[src/rtl/sound_pkg.sv]
// Shared types, tone table and priority picker for the sound arbiter.
package sound_pkg;

  typedef enum logic [1:0] {IDLE, TONE, GAP} state_t;

  typedef logic [1:0] sound_id;
  localparam sound_id SND_CLICK = 2'd0;
  localparam sound_id SND_TUG   = 2'd1;
  localparam sound_id SND_WIN   = 2'd2;
  localparam sound_id SND_LOSE  = 2'd3;

  localparam int CNT_W = 28;
  typedef logic [CNT_W-1:0] cnt_t;

  // Unscaled cycle counts at 50 MHz, indexed by sound_id.
  localparam cnt_t HALF_PERIOD [4] = '{28'd25000, 28'd56818, 28'd28409, 28'd113636};
  localparam cnt_t DURATION    [4] = '{28'd2500000, 28'd10000000, 28'd25000000, 28'd25000000};

  typedef struct packed {
    logic    valid;
    sound_id id;
  } pick_t;

  function automatic pick_t prio_pick(input logic [3:0] p);
    pick_t r;
    r.valid = |p;
    r.id    = SND_CLICK;
    if (p[3])      r.id = SND_LOSE;
    else if (p[2]) r.id = SND_WIN;
    else if (p[1]) r.id = SND_TUG;
    return r;
  endfunction

  // Time-compressed constant; never collapses below one cycle.
  function automatic cnt_t scale(input cnt_t v, input int sh);
    cnt_t r;
    r = v >> sh;
    return (r == '0) ? cnt_t'(1) : r;
  endfunction

endpackage

[src/rtl/sound_arbiter_if.sv]
// Game-side request/status bundle of the sound arbiter.
interface sound_arbiter_if;
  import sound_pkg::*;

  logic [3:0] req;
  logic       mute;
  logic       tone_out;
  logic       busy;
  logic [3:0] grant;
  sound_id    active_id;
  logic       done;

  modport master (output req, mute, input tone_out, busy, grant, active_id, done);
  modport slave  (input req, mute, output tone_out, busy, grant, active_id, done);
endinterface

[src/rtl/sound_arbiter_tone_gen.sv]
// Square-wave generator: half-period counter, toggle and registered mute gate.
module tone_gen
  import sound_pkg::*;
(
  input  logic clk,
  input  logic reset,
  input  logic load,
  input  cnt_t half_m1,
  input  logic run,
  input  logic stop,
  input  logic mute,
  output logic tone_out
);

  cnt_t half_rld;
  cnt_t half_cnt;
  logic tone_raw;

  always_ff @(posedge clk) begin
    if (reset) begin
      half_rld <= '0;
      half_cnt <= '0;
      tone_raw <= 1'b0;
      tone_out <= 1'b0;
    end else begin
      if (load) begin
        half_rld <= half_m1;
        half_cnt <= half_m1;
        tone_raw <= 1'b0;
      end else if (stop) begin
        tone_raw <= 1'b0;
      end else if (run) begin
        if (half_cnt == '0) begin
          tone_raw <= ~tone_raw;
          half_cnt <= half_rld;
        end else begin
          half_cnt <= half_cnt - cnt_t'(1);
        end
      end
      tone_out <= tone_raw & ~mute;
    end
  end

endmodule

[src/rtl/sound_arbiter.sv]
// Fixed-priority arbiter sharing one audio pin between four tone requesters.
// Define SOUND_PREEMPT_EN to let higher-priority requests abort a tone or gap.
module sound_arbiter
  import sound_pkg::*;
#(
  parameter int unsigned CLK_FREQ_HZ = 50000000,
  parameter int unsigned GAP_CYCLES  = 2500000,
  parameter int          TIME_SHIFT  = 0
) (
  input logic            clk,
  input logic            reset,
  sound_arbiter_if.slave bus
);

  if (CLK_FREQ_HZ == 0) begin : g_clk_chk
    $error("CLK_FREQ_HZ must be nonzero");
  end

  localparam cnt_t GAP_M1 = scale(cnt_t'(GAP_CYCLES), TIME_SHIFT) - cnt_t'(1);

  state_t     state, state_n;
  logic [3:0] pending;
  logic [3:0] grant_n;
  cnt_t       dur_cnt, gap_cnt;
  pick_t      pk;
  logic       take, preempt;

  always_comb begin
    pk      = prio_pick(pending);
    preempt = 1'b0;
`ifdef SOUND_PREEMPT_EN
    preempt = (state != IDLE) && pk.valid && (pk.id > bus.active_id);
`else
    preempt = 1'b0;
`endif
    take    = preempt || ((state == IDLE) && pk.valid);
    grant_n = take ? (4'b0001 << pk.id) : 4'b0000;
    state_n = state;
    case (state)
      IDLE:    if (take) state_n = TONE;
      TONE:    if (preempt) state_n = TONE;
               else if (dur_cnt == '0) state_n = GAP;
      GAP:     if (preempt) state_n = TONE;
               else if (gap_cnt == '0) state_n = IDLE;
      default: state_n = IDLE;
    endcase
  end

  always_ff @(posedge clk) begin
    if (reset) begin
      state         <= IDLE;
      pending       <= '0;
      dur_cnt       <= '0;
      gap_cnt       <= '0;
      bus.grant     <= '0;
      bus.active_id <= SND_CLICK;
      bus.done      <= 1'b0;
      bus.busy      <= 1'b0;
    end else begin
      state     <= state_n;
      // A request landing on its own grant edge survives the clear.
      pending   <= (pending & ~grant_n) | bus.req;
      bus.grant <= grant_n;
      bus.busy  <= (state_n != IDLE);
      bus.done  <= 1'b0;
      if (take) begin
        bus.active_id <= pk.id;
        dur_cnt       <= scale(DURATION[pk.id], TIME_SHIFT) - cnt_t'(1);
      end else if (state == TONE) begin
        if (dur_cnt == '0) begin
          bus.done <= 1'b1;
          gap_cnt  <= GAP_M1;
        end else begin
          dur_cnt <= dur_cnt - cnt_t'(1);
        end
      end else if (state == GAP && gap_cnt != '0) begin
        gap_cnt <= gap_cnt - cnt_t'(1);
      end
    end
  end

  tone_gen u_tone (
    .clk      (clk),
    .reset    (reset),
    .load     (take),
    .half_m1  (scale(HALF_PERIOD[pk.id], TIME_SHIFT) - cnt_t'(1)),
    .run      (state == TONE),
    .stop     ((state == TONE) && (dur_cnt == '0) && !take),
    .mute     (bus.mute),
    .tone_out (bus.tone_out)
  );

endmodule

[src/flat_wrapper.sv]
// flat-port wrapper written by rule: the top's interface ports become plain ports
module sound_arbiter_flat import sound_pkg::*;
#(
  parameter int unsigned CLK_FREQ_HZ = 50000000,
  parameter int unsigned GAP_CYCLES  = 2500000,
  parameter int          TIME_SHIFT  = 0
)
  (clk, reset, bus_req, bus_mute, bus_tone_out, bus_busy, bus_grant, bus_active_id, bus_done);
  sound_arbiter_if bus_i ();
  input logic clk;
  input logic reset;
  input wire logic [$bits(bus_i.req)-1:0] bus_req;
  input wire logic [$bits(bus_i.mute)-1:0] bus_mute;
  output wire logic [$bits(bus_i.tone_out)-1:0] bus_tone_out;
  output wire logic [$bits(bus_i.busy)-1:0] bus_busy;
  output wire logic [$bits(bus_i.grant)-1:0] bus_grant;
  output wire logic [$bits(bus_i.active_id)-1:0] bus_active_id;
  output wire logic [$bits(bus_i.done)-1:0] bus_done;
  assign bus_i.req = bus_req;
  assign bus_i.mute = bus_mute;
  assign bus_tone_out = bus_i.tone_out;
  assign bus_busy = bus_i.busy;
  assign bus_grant = bus_i.grant;
  assign bus_active_id = bus_i.active_id;
  assign bus_done = bus_i.done;
  sound_arbiter #(.CLK_FREQ_HZ(CLK_FREQ_HZ), .GAP_CYCLES(GAP_CYCLES), .TIME_SHIFT(TIME_SHIFT)) u_core (.clk(clk), .reset(reset), .bus(bus_i));
endmodule
[config.mk]
export PLATFORM = asap7
export DESIGN_NAME = sound_arbiter_flat
export DESIGN_NICKNAME = d
export VERILOG_FILES = /design/src/rtl/sound_pkg.sv /design/src/rtl/sound_arbiter_if.sv /design/src/rtl/sound_arbiter_tone_gen.sv /design/src/rtl/sound_arbiter.sv /design/src/flat_wrapper.sv
export SDC_FILE = /design/constraint.sdc
export NUM_CORES = 1
export LEC_CHECK = 0
export ABC_AREA = 1
export CAP_MARGIN = 20
export CORE_UTILIZATION = 50
export CORNER = TC
export DETAILED_ROUTE_END_ITERATION = 6
export DONT_BUFFER_PORTS = 1
export GPL_TIMING_DRIVEN = 0
export PLACE_DENSITY = 0.67
export SYNTH_ARGS = -nofsm -noshare
export SYNTH_HDL_FRONTEND = slang
export SYNTH_SLANG_ARGS = --single-unit
[constraint.sdc]
# times in ps, capacitances in fF
create_clock -name clk -period 836 [get_ports clk]
set_input_delay 0 -clock clk [delete_from_list [all_inputs] [get_ports clk]]
set_output_delay 0 -clock clk [all_outputs]
set_load 3 [all_outputs]
==> impl_results.md, run 1 <==
* Die ar. at between 200 and 300 um^2
* Clk pin slew, worst setup/hold paths at a little over 30 ps
* Unique cell type count in the Yosys netlist at 37
* FP Rows at 54
* PortBufs at 0
* # resized after CTS at 0
* Vias in the first global route at 6632
* CTS tree: built
* Fin nets at 924
* Synth Flop Type: DFFHQNx1
* Yosys warns at 1
* Clock latency at the later pin of the worst-skew pair at 70 ps
* Leak pwr at 94.6 nW
* Skew final at 6.57 ps
* Crit Path Class: flop to flop
* CTS root buffer: BUFx4
* Max-cap violations at 0
* Critical Path RT at approximately 890 ps
* Largest net degree at the start of global routing at 17
* Total design power at 0.000659 W
* CP Launch Type: flop
* Crit-path max FO at 7
* Yosys reg bits at 110
* Largest stage delay, worst path at between 70 and 80 ps
* Share of cells above drive strength 1 at 25.5%
* Core Region at 213 um^2
* Share of the synthesized area in the top cell type at 29.7%
* Top post-synthesis cells by area: DFFHQNx1 30%, AOI21x1 10%, NAND2x1 7.7%, NOR2x1 5.8%, AO21x1 5.3%
* Period utilisation layout at 47.6%
* Routed via count at roughly 7.3k
* Cts bufs inserted at 9
* GPL Wtd Cong at roughly 0.57
* Vias/cell at 7.13
* DR iter-0 viols at 83
* CP Cell Sequence: NAND2x2, NOR2x2, NAND2x1, OAI21x1, NOR2x1, AND2x2, NAND2x2, NOR2x2, NAND2x2, AND2x4, NOR2x2
* Setup TNS at 0 ps
* Die Y at 16.7 um
* Routed wire length at approximately 2200 um
* Post-route ant nets at 0
* Wirelength per Cell at 2.19 um
* Final Max Tran Viols at 0
* Tightest Pin Transition at 111 ps
* Max Freq at about 2.5 GHz
* Hold/Removal Path Class: primary input to flop
* CP arrival at 455 ps
* First-pass detailed-route iteration total at 4
* Initial Utilization at a little over 50%
* Critical-path top delay cell: DFFHQNx1
* Worst vdd ir at 1.67 mV
* HPWL after DPL at 1670 um
* TritonCTS Sinks at 110
* Synth Instances at 882
* Post-synthesis net count at 889
* RSZ-0062 raised after global routing: false
* FFs w/ async S/R, synth at 0%
* Global-route wire length before repair at 3480 um
* Final setup vio count at 0
* Area delta synth->final at 6.51%
* Hold buffer count at CTS at 23
* Rel. slew slack at 65.4%
* DRC violations left at 0
* Crit end category: flop
* Final hold vios at 0
* Average cell area after synthesis at 0.123 um^2
* Register area share after synthesis at 29.7%
* Power per cell area at ~5700 mW/mm^2
* Area leader, netlist: DFFHQNx1
* Status: finished, final reports clean
* Total global-route track usage at 9.85%
* Clock tree buffer depth at 2
* IO Count at 16
* Die W at 16.7 um
* Total grt overflow at 0
* Antenna cells at 0
* Post-Syn Area at 108 um^2
* Final min period at 398 ps
* Postcts setup bufs at 0
* Htree depth at 3
==> per-stage QoR <==
stage	area [um^2]	std cells	worst slack (ps)	hold WS, ps	util, %
6_report	115	1028	438	4.68	54.0
5_1_grt	115	1028	427	2.30	54.0
4_1_cts	115	1027	441	0.956	53.9
3_5_place_dp	111	990	441	9.47	52.2
3_3_place_gp	111	990	441	9.01	52.2
2_1_floorplan	108	882	490	7.97	-
==> state kept, by name (all words and copies together) (netlist names), 2 cells and up <==
| register | flops |
|---|---|
| u_core.u_tone.half_rld | 11 |
| u_core.state | 2 |
| u_core.pending | 4 |
| u_core.dur_cnt | 28 |
| u_core.gap_cnt | 28 |
| u_core.u_tone.half_cnt | 28 |
| u_core.bus.grant | 4 |
==> worst max-delay path: cells and delay by family (launching register included) <==
kind | cells | cell delay, ps
flip-flops | 1 | 76
AND/OR/NAND/NOR | 10 | 272
AO/OA/AOI/OAI | 1 | 34
==> cell type report <==
class | count | area (um^2)
Inverter | 109 | 4.91
Fill cell | 1205 | 98.2
Buffer | 35 | 3.27
Clock buffer | 13 | 2.07
Timing Repair Buffer | 24 | 1.75
Multi-Input combinational cell | 628 | 67.9
Tap cell | 108 | 3.15
Clock inverter | 1 | 0.0729
Sequential cell | 110 | 32.1
==> metal layers <==
layer | track usage (%) | up-vias | wire length [um]
M1 | - | 2959 | -
M5 | 1.87 | 2 | 29
M6 | 0 | 0 | 1
M7 | 0 | - | 0
M3 | 20.2 | 300 | 1110
M4 | 1.12 | 32 | 141
M2 | 24.5 | 4035 | 965
==> cell usage in the layout, fill, tap and decap left out, drive strengths merged, types with 15 or more instances in the layout <==
| cell type | n |
|---|---|
| NOR2 | 84 |
| OAI21 | 35 |
| AND2 | 45 |
| OR3 | 15 |
| XOR2 | 29 |
| OA21 | 41 |
| NAND2 | 107 |
| DFFHQN | 110 |
| AOI21 | 95 |
| AND3 | 25 |
| AO21 | 66 |
| NAND3 | 24 |
| INV | 110 |
| NOR3 | 15 |
| BUF | 72 |
| AND4 | 23 |
==> cell usage after synthesis (2+ instances only) <==
cell      count
AO22x1        4
AND5x1        3
AOI21x1      95
NOR2x1       72
AND2x2       41
INVx1       102
XOR2x2       28
NOR3x1       13
BUFx2        18
DFFHQNx1    110
OR3x1        15
AND3x1       25
NAND3x1      21
OR4x1         3
BUFx6f        7
AND2x4        4
NAND3x2       3
OR2x2         5
INVx2         5
NOR2x2       12
OAI21x1      35
NOR3x2        2
OA21x2       41
BUFx3         8
AO21x1       66
NAND2x2      12
NAND2x1      95
XNOR2x2       6
AND4x1       23
==> final timing paths <==
check / end / cells past startpoint / from / slack, ps
hold reg to reg: u_core.gap_cnt[1] / 1 / u_core.gap_cnt[1] / 56
setup reg to reg: u_core.dur_cnt[26] / 11 / u_core.state[1] / 438
setup / recovery: u_core.dur_cnt[26] / 11 / u_core.state[1] / 438
hold / removal: u_core.pending[2] / 5 / bus_req[2] / 5
==> where the power goes <==
| group | total [W] | leakage [nW] | switching [W] | internal (W) |
|---|---|---|---|---|
| combinational | 0.000339 | 67.0 | 0.000196 | 0.000143 |
| sequential | 0.000218 | 24.6 | 0.0000247 | 0.000193 |
| clock | 0.000103 | 2.96 | 0.0000526 | 0.0000500 |
| total | 0.000659 | 94.6 | 0.000273 | 0.000386 |
==> cells by family (layout without fill, tap and decap cells) <==
family	count (synthesis)	count (layout)	share of synthesized area, %
AO/OA/AOI/OAI	244	244	24.2
XOR/XNOR	35	35	5.20
buffers and inverters	144	182	7.56
flip-flops	110	110	29.7
AND/OR/NAND/NOR	349	349	33.4
(Power assumes the default switching activity.)
==> run 2: changes to the inputs <==
--- a/config.mk
+++ b/config.mk
@@ -5,14 +5,14 @@
 export SDC_FILE = /design/constraint.sdc
 export NUM_CORES = 1
 export LEC_CHECK = 0
-export ABC_AREA = 1
+export ABC_AREA = 0
 export CAP_MARGIN = 20
 export CORE_UTILIZATION = 50
 export CORNER = TC
 export DETAILED_ROUTE_END_ITERATION = 6
 export DONT_BUFFER_PORTS = 1
 export GPL_TIMING_DRIVEN = 0
-export PLACE_DENSITY = 0.67
+export PLACE_DENSITY = 0.69
 export SYNTH_ARGS = -nofsm -noshare
 export SYNTH_HDL_FRONTEND = slang
 export SYNTH_SLANG_ARGS = --single-unit
==> constraint.sdc (replaced) <==
# times in ps, capacitances in fF
create_clock -name clk -period 330 [get_ports clk]
set_input_delay 0 -clock clk [delete_from_list [all_inputs] [get_ports clk]]
set_output_delay 0 -clock clk [all_outputs]
set_load 3 [all_outputs]
==> run 2 against run 1 <==
The flow now finishes with violations (negative setup slack). Non-clock buffer count grew 127. Register-to-register slack lost 460 ps. Synthesized area shrank 12%. Sequential power grew 120%. Core utilization grew 9.0 points.
==> impl_results.md, run 2 <==
* Critical path's most frequent cell: BUFx6f
* Routed via count at 7939 (was 7328)
* Routed wire length at 2510 um (was 2250 um)
* Final Max Tran Viols at 0 (unchanged)
* Share of the synthesized area in the top cell type at 33.8% (was 29.7%)
* IO Count at 16 (unchanged)
* Area leader, netlist: DFFHQNx1 (unchanged)
* Clk pin slew, worst setup/hold paths at 33 ps (was 31 ps)
* Max-cap violations at 0 (unchanged)
* Largest net degree at the start of global routing at 20 (was 17)
* CP Launch Type: flop (unchanged)
* Max Freq at 2.87 GHz (was 2.51 GHz)
* Status: finished with violations (was finished, final reports clean)
* Wirelength per Cell at 2.52 um (was 2.19 um)
* Top-count cell post-synth: DFFHQNx1 (unchanged)
* Post-synthesis net count at 744 (was 889)
* Crit end category: flop (unchanged)
* Most instantiated cells after synthesis: 110 x DFFHQNx1, 70 x AO21x1, 56 x OA21x2, 51 x INVx1, 46 x AND3x1 (was 110 x DFFHQNx1, 102 x INVx1, 95 x AOI21x1, 95 x NAND2x1, 72 x NOR2x1)
* Power per cell area at 9910 mW/mm^2 (was 5720 mW/mm^2)
* Total design power at 0.00116 W (was 0.000659 W)
* Average cell area after synthesis at 0.129 um^2 (was 0.123 um^2)
* Final worst slack at -17.9 ps (was 438 ps)
* FP Rows at 50 (was 54)
* Core Region at 185 um^2 (was 213 um^2)
* CP Cell Sequence: NAND2x2, OR3x1, BUFx6f, AND4x1, AND3x1, BUFx6f, AND5x2, XNOR2x2, NOR2x2 (was NAND2x2, NOR2x2, NAND2x1, OAI21x1, NOR2x1, AND2x2, NAND2x2, NOR2x2, NAND2x2, AND2x4, NOR2x2)
* Final min period at 348 ps (was 398 ps)
* Worst hold slack at 5.59 ps (was 4.68 ps)
* HPWL after DPL at 1640 um (was 1670 um)
* Rel. slew slack at 73.7% (was 65.4%)
* First-pass detailed-route iteration total at 4 (unchanged)
* Yosys reg bits at 110 (unchanged)
* Skew final at 7.27 ps (was 6.57 ps)
* Total global-route track usage at 12.1% (was 9.85%)
* Post-Syn Area at 94.8 um^2 (was 108 um^2)
* Htree depth at 3 (unchanged)
* Vias in the first global route at 7210 (was 6632)
* Initial Utilization at 51.2% (was 50.7%)
* Vias/cell at 7.95 (was 7.13)
* RSZ-0062 raised after global routing: true (was false)
* Crit-path max FO at 6 (was 7)
* CTS root buffer: BUFx4 (unchanged)
* Worst vdd ir at 2.95 mV (was 1.67 mV)
* CP Buf/Inv Count at 2 (was 0)
* Die ar. at 249 um^2 (was 279 um^2)
* Top post-synthesis cells by area: DFFHQNx1 34%, AO21x1 6.5%, OA21x2 6.0%, AOI21x1 4.9%, AND3x1 4.2% (was DFFHQNx1 30%, AOI21x1 10%, NAND2x1 7.7%, NOR2x1 5.8%, AO21x1 5.3%)
* Clock tree buffer depth at 2 (unchanged)
* Final non-filler cell total at 998 (was 1028)
* Yosys warns at 1 (unchanged)
* Unique cell type count in the Yosys netlist at 39 (was 37)
* Total grt overflow at 0 (unchanged)
* FFs w/ async S/R, synth at 0% (unchanged)
* CTS tree: built (unchanged)
* M4 wire length at 269 um (was 141 um)
* Final hold vios at 0 (unchanged)
* Die Y at 15.8 um (was 16.7 um)
* Clock latency at the later pin of the worst-skew pair at 73 ps (was 70 ps)
* Antenna cells at 0 (unchanged)
* Synth Flop Type: DFFHQNx1 (unchanged)
* Global-route wire length before repair at 3770 um (was 3480 um)
* Design Area, Final at 117 um^2 (was 115 um^2)
* M3 WL at 1320 um (was 1110 um)
* PortBufs at 0 (unchanged)
* Crit Path Class: flop to flop (unchanged)
* Most frequent cells in the layout: 116 x BUFx3, 106 x DFFHQNx1, 69 x AO21x1 (was 110 x DFFHQNx1, 102 x INVx1, 95 x NAND2x1, 95 x AOI21x1, 72 x NOR2x1)
* CP arrival at 409 ps (was 455 ps)
* Synth Instances at 737 (was 882)
* Top Metal Used: M5 (was M6)
* Routed length on M2 at 877 um (was 965 um)
* Critical Path RT at 391 ps (was 893 ps)
* DRC violations left at 0 (unchanged)
* Largest stage delay, worst path at 78 ps (was 76 ps)
* Commonest non-fill, non-tap cell in the layout: BUFx3 (was DFFHQNx1)
* Critical-path top delay cell: DFFHQNx2 (was DFFHQNx1)
* Period utilisation layout at 105% (was 47.6%)
* Final setup vio count at 13 (was 0)
* GPL Wtd Cong at 0.597 (was 0.569)
* Share of cells above drive strength 1 at 45.2% (was 25.5%)
* Register area share after synthesis at 33.8% (was 29.7%)
* Fin nets at 900 (was 924)
* Placed Area at 98.8 um^2 (was 111 um^2)
* Die W at 15.8 um (was 16.7 um)
* Cts bufs inserted at 9 (unchanged)
* Worst slack, placed at -45.7 ps (was 441 ps)
* Leak pwr at 115 nW (was 94.6 nW)
* TritonCTS Sinks at 110 (unchanged)
* Hold/Removal Path Class: primary input to flop (unchanged)
* Top delay family on crit path: simple AND/OR/NAND/NOR gates (unchanged)
* Violated checks: negative setup slack
* Area delta synth->final at 23.0% (was 6.51%)
* # fillers at 893 (was 1205)
* DR iter-0 viols at 162 (was 83)
* Top flop regs: u_core.dur_cnt x28, u_core.gap_cnt x28, u_core.u_tone.half_cnt x28 (unchanged)
* Placed Cells at 837 (was 990)
* Post-route ant nets at 0 (unchanged)
* Tightest Pin Transition at 84.3 ps (was 111 ps)
-- run 2: worst register-to-register path, stage delays in order (launching register included) --
cell,delay [ps]
DFFHQNx2,78
NAND2x2,31
OR3x1,32
BUFx6f,23
AND4x1,39
AND3x1,32
BUFx6f,22
AND5x2,33
XNOR2x2,39
NOR2x2,9
-- run 2: path summary, 6_finish.rpt --
check        cells past startpoint                 startpoint  slack, ps                         end
max reg2reg                      9            u_core.state[0]        -18          u_core.dur_cnt[26]
min                              5                      reset          6  u_core.u_tone.half_cnt[17]
max                              9            u_core.state[0]        -18          u_core.dur_cnt[26]
min reg2reg                      1  u_core.u_tone.half_rld[7]         57   u_core.u_tone.half_rld[7]
-- run 2: layout make-up --
class | instances | area [um^2] | share of cell area [%]
tap | 100 | 2.92 | 2.50
sequential | 110 | 32.1 | 27.6
multi-input combinational | 535 | 59.9 | 51.4
clock buffer | 10 | 1.12 | 0.963
timing repair buffer | 145 | 12.9 | 11.0
inverter | 51 | 2.25 | 1.93
clock inverter | 6 | 0.831 | 0.713
buffer | 41 | 4.61 | 3.95
-- run 2: cell families (layout without fill, tap and decap cells) --
kind of cell              Yosys count  in the layout  synth area share (%)
and+or+nand+nor                   278            278                  28.9
xor gates and xnor gates           21             21                  3.57
buffers and inverters              92            253                  5.66
DFF                               110            110                  33.8
AOI/OAI and AO/OA                 236            236                  28.1
-- run 2: repair_timing --
item                       CTS  global route
gates resized for setup     36            36
hold buffers                25             0
setup buffers               84            35
pin swaps                   27            31
setup endpoints to repair   93            57
gates cloned                 0             1
hold endpoints to repair    39             0
-- run 2: per-stage QoR --
step	utilization (%)	setup TNS (ps)
floorplan	-	-41.7
global placement	53.3	-1746
detailed placement	53.3	-1961
CTS	60.2	-35.4
global route	63.0	-185
finish	63.0	-81.9
-- run 2: per-layer routing --
metal,global-route usage (%),vias up
M1,-,2975
M2,26.1,4297
M3,26.7,614
M4,3.05,53
M5,2.68,0
M6,0,0
M7,0,-
-- run 2: power breakdown --
| part | total, W | internal [W] | switching, W |
|---|---|---|---|
| Clock | 0.000224 | 0.0000743 | 0.000149 |
| Combinational | 0.000462 | 0.000234 | 0.000228 |
| Sequential | 0.000470 | 0.000441 | 0.0000283 |
